<file path="config.mk">
export PLATFORM = asap7
export DESIGN_NAME = fb_port_arbiter
export DESIGN_NICKNAME = d
export VERILOG_FILES = /design/src/rtl/fb_port_arbiter.sv
export SDC_FILE = /design/constraint.sdc
export NUM_CORES = 1
export LEC_CHECK = 0
export ABC_CLOCK_PERIOD_IN_PS = 638
export BUFFER_PORTS_ARGS = -buffer_cell BUFx2_ASAP7_75t_R
export CAP_MARGIN = 20
export CORE_MARGIN = 1
export CORE_UTILIZATION = 25
export CORNER = BC
export DETAILED_ROUTE_END_ITERATION = 12
export SLEW_MARGIN = 10
export SYNTH_ARGS = -nofsm -noshare
export SYNTH_HDL_FRONTEND = slang
export SYNTH_SLANG_ARGS = --single-unit
</file>
<file path="constraint.sdc">
# times in ps, capacitances in fF
create_clock -name clk -period 638 [get_ports clk]
set_input_delay 95.7 -clock clk [delete_from_list [all_inputs] [get_ports clk]]
set_output_delay 95.7 -clock clk [all_outputs]
set_load 10 [all_outputs]
</file>
<file path="src/rtl/fb_port_arbiter.sv">
// Framebuffer single-port arbiter: scan-out reads win, queued pixel writes retire on idle cycles.
// Optional framebuffer fill engine is built when FB_CLEAR_EN is defined.
module fb_port_arbiter #(
  parameter int ADDR_W     = 17,
  parameter int DATA_W     = 12,
  parameter int FB_SIZE    = 19200,
  parameter int FIFO_DEPTH = 8
) (
  input  logic                          clk,
  input  logic                          reset,
  input  logic                          rd_active,
  input  logic [ADDR_W-1:0]             rd_addr,
  input  logic                          wr_valid,
  output logic                          wr_ready,
  input  logic [ADDR_W-1:0]             wr_addr,
  input  logic [DATA_W-1:0]             wr_data,
  input  logic                          clr_req,
  input  logic [DATA_W-1:0]             clr_color,
  output logic                          clr_busy,
  output logic [$clog2(FIFO_DEPTH):0]   fifo_level,
  output logic [7:0]                    err_cnt,
  output logic [ADDR_W-1:0]             ram_addr,
  output logic                          ram_we,
  output logic [DATA_W-1:0]             ram_wdata
);
  localparam int PTR_W = $clog2(FIFO_DEPTH);
  localparam int LVL_W = PTR_W + 1;

  typedef struct packed {
    logic [ADDR_W-1:0] addr;
    logic [DATA_W-1:0] data;
  } wr_req_t;

`ifdef FB_CLEAR_EN
  typedef enum logic [1:0] {IDLE, DRAIN, CLEAR} state_t;
`else
  typedef enum logic {IDLE, DRAIN} state_t;
`endif

  state_t              state_q, state_d;
  wr_req_t             fifo_q [FIFO_DEPTH];
  logic [PTR_W-1:0]    wptr_q, wptr_d, rptr_q, rptr_d;
  logic [LVL_W-1:0]    level_q, level_d;
  logic [7:0]          err_q, err_d;
  logic [ADDR_W-1:0]   ram_addr_q, ram_addr_d;
  logic                ram_we_q, ram_we_d;
  logic [DATA_W-1:0]   ram_wdata_q, ram_wdata_d;
  logic                full, push_hs, in_range, push, pop, in_clear;
  wr_req_t             head;

`ifdef FB_CLEAR_EN
  logic [ADDR_W-1:0]   clr_ptr_q, clr_ptr_d;
  logic [DATA_W-1:0]   clr_color_q, clr_color_d;
  assign in_clear = (state_q == CLEAR);
`else
  logic unused_clr;
  assign unused_clr = ^{clr_req, clr_color};
  assign in_clear   = 1'b0;
`endif

  // Out-of-range pixels still complete the handshake so the writer never stalls on them.
  assign full     = (level_q == LVL_W'(FIFO_DEPTH));
  assign push_hs  = wr_valid && !full;
  assign in_range = (wr_addr < ADDR_W'(FB_SIZE));
  assign push     = push_hs && in_range;
  assign pop      = !rd_active && !in_clear && (level_q != '0);
  assign head     = fifo_q[rptr_q];

  always_comb begin
    state_d     = state_q;
    wptr_d      = push ? wptr_q + 1'b1 : wptr_q;
    rptr_d      = pop  ? rptr_q + 1'b1 : rptr_q;
    level_d     = level_q + LVL_W'(push) - LVL_W'(pop);
    err_d       = (push_hs && !in_range && err_q != 8'hFF) ? err_q + 8'd1 : err_q;
    ram_addr_d  = ram_addr_q;
    ram_wdata_d = ram_wdata_q;
    ram_we_d    = 1'b0;
`ifdef FB_CLEAR_EN
    clr_ptr_d   = clr_ptr_q;
    clr_color_d = clr_color_q;
`endif

    if (rd_active) begin
      ram_addr_d = rd_addr;
`ifdef FB_CLEAR_EN
    end else if (in_clear) begin
      ram_addr_d  = clr_ptr_q;
      ram_wdata_d = clr_color_q;
      ram_we_d    = 1'b1;
`endif
    end else if (pop) begin
      ram_addr_d  = head.addr;
      ram_wdata_d = head.data;
      ram_we_d    = 1'b1;
    end

    case (state_q)
`ifdef FB_CLEAR_EN
      CLEAR: begin
        // Pointer only advances on cycles the reader leaves the port free.
        if (!rd_active) begin
          if (clr_ptr_q == ADDR_W'(FB_SIZE - 1))
            state_d = (level_d != '0) ? DRAIN : IDLE;
          else
            clr_ptr_d = clr_ptr_q + 1'b1;
        end
      end
`endif
      default: begin
        state_d = (level_d != '0) ? DRAIN : IDLE;
`ifdef FB_CLEAR_EN
        if (clr_req) begin
          state_d     = CLEAR;
          clr_ptr_d   = '0;
          clr_color_d = clr_color;
        end
`endif
      end
    endcase
  end

  always_ff @(posedge clk) begin
    if (reset) begin
      state_q     <= IDLE;
      wptr_q      <= '0;
      rptr_q      <= '0;
      level_q     <= '0;
      err_q       <= '0;
      ram_addr_q  <= '0;
      ram_we_q    <= 1'b0;
      ram_wdata_q <= '0;
`ifdef FB_CLEAR_EN
      clr_ptr_q   <= '0;
      clr_color_q <= '0;
`endif
    end else begin
      state_q     <= state_d;
      wptr_q      <= wptr_d;
      rptr_q      <= rptr_d;
      level_q     <= level_d;
      err_q       <= err_d;
      ram_addr_q  <= ram_addr_d;
      ram_we_q    <= ram_we_d;
      ram_wdata_q <= ram_wdata_d;
`ifdef FB_CLEAR_EN
      clr_ptr_q   <= clr_ptr_d;
      clr_color_q <= clr_color_d;
`endif
    end
  end

  always_ff @(posedge clk) begin
    if (push) fifo_q[wptr_q] <= '{addr: wr_addr, data: wr_data};
  end

  assign wr_ready   = !full;
  assign fifo_level = level_q;
  assign err_cnt    = err_q;
  assign ram_addr   = ram_addr_q;
  assign ram_we     = ram_we_q;
  assign ram_wdata  = ram_wdata_q;
`ifdef FB_CLEAR_EN
  assign clr_busy   = in_clear;
`else
  assign clr_busy   = 1'b0;
`endif

endmodule
</file>
==> flow_summary.json, run 1 <==
{
  "cp_slowest_cell": "OR5x2",
  "fmax_mhz": 3020,
  "power_w": 0.00194,
  "drcViolationCount": 0,
  "crit_path_cell_trace": "BUFx2 > AO21x1 > AO221x1 > OR5x2 > NAND2x1 > OA21x2",
  "post-cts-setup-buffers": 0,
  "grt_pass1_wl_mm": 6.04,
  "core-area_sq_um": 733,
  "slowest_delay_ps": 116,
  "critical_path_class": "input port to flip-flop",
  "gp_congestion": 0.520,
  "drt_pre_antenna_iters": 4,
  "vias": 12100,
  "hold_viol_final": 0,
  "ys_warn_count": 1,
  "nFillCells": 3174,
  "setup_viol": 0,
  "hpwl_mm": 2.33,
  "syn_inst": 1440,
  "io_pins": 107,
  "clockBufferDepth": 3,
  "cts_resized": 0,
  "fin_setup_tns_ps": 0,
  "ys_ff_latch": 283,
  "die_x_um": 29.2,
  "power.density_nw_per_um2": 9790,
  "p_leak_nw": 127,
  "layout_common_cells": "DFFHQNx1, AO21x1, NAND2x1",
  "synth_cell_type_count": 31,
  "cp.arrival_ps": 385,
  "htree_levels": 1,
  "timing.final.crit_share": 0.519,
  "final_antenna_net_count": 0,
  "num_rows": 100,
  "layout_min_cycle_time_ps": 331,
  "min_path_type": "flip-flop to flip-flop",
  "whs_ps": 37.6,
  "ir_drop_mv": 3.67,
  "syn_area_per_cell_sq_um": 0.129,
  "grt_pass1_vias": 11000,
  "worst_slew_pin_slew_ps": 237,
  "cts_tree": "built",
  "layout_commonest_cell": "DFFHQNx1",
  "grt_overflow": 0,
  "syn-num-nets": 1504,
  "synth_comb_area_leader": "compound AO/OA/AOI/OAI gates",
  "clk_pin_slew_ps": 14,
  "maxCapViolations": 0,
  "dr.first_iter.drc_count": 214,
  "cts_hold_buf": 0,
  "status": "complete, no violations",
  "yosys.area_share.simple": 0.219,
  "detail_route.wl_per_cell_um": 2.37,
  "grt_util_all_layers": 0.0549,
  "relSlewSlack": 0.260,
  "clk-insertion-delay-late_ps": 65,
  "cts.sinks": 283,
  "antenna_cells": 0,
  "cts_made_buffers": 16,
  "yosys.area_share.adder": 0.00110,
  "start_kind": "input port",
  "io_buffers": 92,
  "cp-end-kind": "flip-flop",
  "layout-drive-gt1-share": 0.271,
  "rsz0062_at_grt": "no",
  "vias_per_cell": 7.11,
  "skew_ps": 5.93,
  "final_nets": 1507,
  "syn_to_final_growth_pct": 6.91,
  "synth_compound_area_frac": 0.238,
  "initial_core_util": 0.252,
  "die_area_sq_um": 853,
  "async_flop_share": 0,
  "required_ps": 691,
  "die_h_um": 29.2,
  "syn-cell-area_sq_um": 185,
  "slew_violations": 0,
  "synthXorXnorAreaFrac": 0.0104,
  "grt_max_degree": 97,
  "ys.flop_type": "DFFHQNx1",
  "cts-root-buf": "BUFx8",
  "wl_mm": 4.04,
  "ys_seq_area_frac": 0.446,
  "critPathMaxFanout": 56
}
-- synthesized netlist by cell type (5+ instances only) --
library cell    n  area, sq um
NOR2x1        162         14.2
AO221x1         7         1.02
BUFx4f          6        0.700
OA21x2        101         10.3
OAI21x1        20         2.33
AND5x1          5        0.583
BUFx3          19         1.66
AND3x1          9        0.787
XNOR2x2        11         1.76
INVx1         138         6.04
AOI21x1         8        0.933
AO32x1         23         2.68
NAND2x1       168         14.7
OA211x2        83         9.68
BUFx2          83         6.05
AND2x2         56         4.90
AO21x1        177         15.5
DFFHQNx1      283         82.5
OR3x1          45         3.94
AO22x1         11         1.44
-- state kept, by name, indices dropped and copies added (netlist names), named ones only --
name / flops
ram_addr: 17
fifo_q: 232
wptr_q: 3
rptr_q: 3
fifo_level: 4
err_cnt: 8
ram_wdata: 12
ram_we: 1
-- worst max-delay path: cells and delay by family --
family / cells / cell delay, ps
and+or+nand+nor: 2 / 146
buffers and inverters: 1 / 18
AOI/OAI and AO/OA: 3 / 84
-- per-stage QoR --
stage | setup WS [ps] | cell area, sq um | util | std cells
final | 307 | 198 | 0.270 | 1704
after CTS | 321 | 198 | 0.270 | 1704
after floorplan | 323 | 185 | - | 1440
after global placement | 247 | 191 | 0.260 | 1676
after detailed placement | 248 | 191 | 0.260 | 1676
after global routing | 305 | 198 | 0.270 | 1704
-- power breakdown --
part | total [W] | switching [W] | internal, W | leakage (nW)
Combinational | 0.000561 | 0.000302 | 0.000259 | 81.6
Sequential | 0.000855 | 0.0000735 | 0.000781 | 38.9
Clock | 0.000522 | 0.000245 | 0.000277 | 6.47
-- cell families after synthesis --
| family | count (synthesis) |
|---|---|
| buffers and inverters | 253 |
| xor gates and xnor gates | 12 |
| DFF | 283 |
| AOI/OAI and AO/OA | 431 |
| and+or+nand+nor | 459 |
| other | 1 |
| adders and majority gates | 1 |
-- final cells by class --
class,count,area [sq um],area share
Timing Repair Buffer,99,7.38,0.0373
Sequential cell,283,82.6,0.417
Inverter,139,6.09,0.0308
Multi-Input combinational cell,903,87.6,0.443
Tap cell,251,7.32,0.0370
Tie cell,1,0.0437,0.000221
Clock buffer,25,6.30,0.0318
Clock inverter,3,0.598,0.00302
-- final timing paths --
kind	start	end	slack, ps	cells past startpoint
worst max register to register	flip-flop	ram_wdata[6]	314	4
worst min-delay path	fifo_q[1][27]	fifo_q[1][27]	38	1
worst min register to register	fifo_q[1][27]	fifo_q[1][27]	38	1
worst max-delay path	wr_addr[10]	fifo_q[3][17]	307	6
-- metal layers --
metal / wire length (um) / track usage / vias up
M7: 0 / 0 / -
M6: 0 / 0 / 0
M5: 141 / 0.0146 / 0
M4: 270 / 0.0122 / 84
M3: 1910 / 0.112 / 509
M2: 1720 / 0.129 / 6771
M1: - / - / 4757
(Power assumes the default switching activity.)
==> run 2: changes to the inputs <==
--- a/config.mk
+++ b/config.mk
@@ -5,7 +5,7 @@
 export SDC_FILE = /design/constraint.sdc
 export NUM_CORES = 1
 export LEC_CHECK = 0
-export ABC_CLOCK_PERIOD_IN_PS = 638
+export ABC_CLOCK_PERIOD_IN_PS = 344
 export BUFFER_PORTS_ARGS = -buffer_cell BUFx2_ASAP7_75t_R
 export CAP_MARGIN = 20
 export CORE_MARGIN = 1
==> constraint.sdc (replaced) <==
# times in ps, capacitances in fF
create_clock -name clk -period 344 [get_ports clk]
set_input_delay 51.6 -clock clk [delete_from_list [all_inputs] [get_ports clk]]
set_output_delay 51.6 -clock clk [all_outputs]
set_load 10 [all_outputs]
==> flow_summary.json, run 2 (same netlist as run 1, synthesis figures left out) <==
{
  "critPathMaxFanout": 7,
  "start_kind": "flip-flop",
  "maxCapViolations": 0,
  "crit_path_cell_trace": "AND3x1 > AO21x1 > OA21x2 > NOR2x1 > OR2x2 > FAx1 > XNOR2x2 > XNOR2x2 > AND2x2",
  "hpwl_mm": 2.43,
  "cts_made_buffers": 16,
  "layout-drive-gt1-share": 0.283,
  "antenna_cells": 0,
  "grt_overflow": 0,
  "core-area_sq_um": 733,
  "layout_min_cycle_time_ps": 268,
  "layout_commonest_cell": "DFFHQNx1",
  "die_h_um": 29.2,
  "slowest_delay_ps": 51,
  "vias": 12100,
  "htree_levels": 1,
  "grt_pass1_wl_mm": 6.04,
  "drt_pre_antenna_iters": 4,
  "crit_top_cell": "XNOR2x2",
  "io_buffers": 92,
  "dr.first_iter.drc_count": 254,
  "slew_violations": 0,
  "wl_mm": 3.99,
  "cts.sinks": 283,
  "stdcell_area_sq_um": 201,
  "hold_viol_final": 0,
  "fmax_mhz": 3730,
  "min_path_type": "input port to flip-flop",
  "cts_resized": 0,
  "ir_drop_mv": 7.24,
  "gp_congestion": 0.517,
  "power.density_nw_per_um2": 18100,
  "multiInputGateArea_sq_um": 87.6,
  "grt_util_all_layers": 0.0548,
  "place_area_sq_um": 194,
  "cts_hold_buf": 0,
  "fin_setup_tns_ps": 0,
  "cp_slowest_cell": "DFFHQNx1",
  "required_ps": 403,
  "skew_ps": 6.45,
  "die_x_um": 29.2,
  "cp-end-kind": "flip-flop",
  "layout_common_cells": "DFFHQNx1, AO21x1, NAND2x1",
  "seq_area_sq_um": 82.6,
  "timing.final.crit_share": 0.780,
  "setup_viol": 0,
  "vias_per_cell": 6.98,
  "final_nets": 1531,
  "status": "complete, no violations",
  "final_util": 0.274,
  "clk_pin_slew_ps": 16,
  "p_leak_nw": 131,
  "grt_max_degree": 97,
  "initial_core_util": 0.252,
  "rsz0062_at_grt": "no",
  "cts-root-buf": "BUFx8",
  "relSlewSlack": 0.291,
  "detail_route.wl_per_cell_um": 2.31,
  "cp.arrival_ps": 328,
  "largest_reg_flops": 232,
  "cts_tree": "built",
  "clk-insertion-delay-late_ps": 65,
  "num_rows": 100,
  "regMostFlops": "fifo_q",
  "grt_pass1_vias": 11000,
  "drcViolationCount": 0,
  "syn_to_final_growth_pct": 8.61,
  "clockBufferDepth": 3,
  "die_area_sq_um": 853,
  "post-cts-setup-buffers": 0,
  "worst_slew_pin_slew_ps": 227,
  "final_antenna_net_count": 0,
  "io_pins": 107,
  "critical_path_class": "flip-flop to flip-flop",
  "nFillCells": 3151
}
run 2: cell count changes in the layout (fill, tap and decap cells not counted), moves of 2 or more:
cell,before,now
BUFx4f,4,1
BUFx3,6,18
BUFx6f,1,13
INVx3,0,4
BUFx24,1,3
run 2: area by class of cell:
class / instances / area share
tap: 251 / 0.0364
clock inverter: 6 / 0.00355
timing repair buffer: 123 / 0.0506
sequential: 283 / 0.411
clock buffer: 22 / 0.0324
inverter: 139 / 0.0303
multi-input combinational: 903 / 0.436
tie: 1 / 0.000218
run 2: final timing paths:
| check | cells after the start | end | start | slack (ps) |
|---|---|---|---|---|
| max reg2reg | 9 | fifo_level[2] | fifo_level[0] | 76 |
| min | 2 | fifo_q[0][16] | wr_addr[4] | 8 |
| min reg2reg | 1 | fifo_q[5][27] | fifo_q[5][27] | 37 |
| max | 9 | fifo_level[2] | fifo_level[0] | 76 |
run 2: per-layer routing:
layer  track usage  routed length (um)  up-vias  share of wire
M1               -                   -     4805              -
M2           0.129                1700     6684           0.43
M3           0.112                1900      475           0.48
M4          0.0112                 254       93          0.064
M5          0.0144                 139        0          0.035
M6               0                   0        0              0
M7               0                   0        -              0
run 2: critical path: cells and delay by family (launching register included):
| family | cells | cell delay, ps |
|---|---|---|
| DFF | 1 | 51 |
| AOI/OAI and AO/OA | 2 | 60 |
| xor gates and xnor gates | 2 | 48 |
| and+or+nand+nor | 4 | 83 |
| adders and majority gates | 1 | 17 |
run 2: where the power goes:
part           leakage [nW]  switching (W)  internal (W)  total [W]
Clock                  6.89       0.000459      0.000548    0.00101
Combinational          85.7       0.000608      0.000489    0.00110
Sequential             38.9      0.0000899       0.00145    0.00154
Total                   131        0.00116       0.00249    0.00364
run 2: stage by stage:
step / hold WS, ps / std cells / total power (W) / worst slack [ps]
CTS: 3.13 / 1728 / 0.00367 / 76.9
detailed placement: 36.8 / 1700 / 0.00269 / 62.0
global route: 1.98 / 1728 / 0.00375 / 68.1
finish: 7.52 / 1728 / 0.00364 / 75.7
floorplan: 35.9 / 1440 / 0.00253 / 73.2
global placement: 37.0 / 1700 / 0.00268 / 62.9
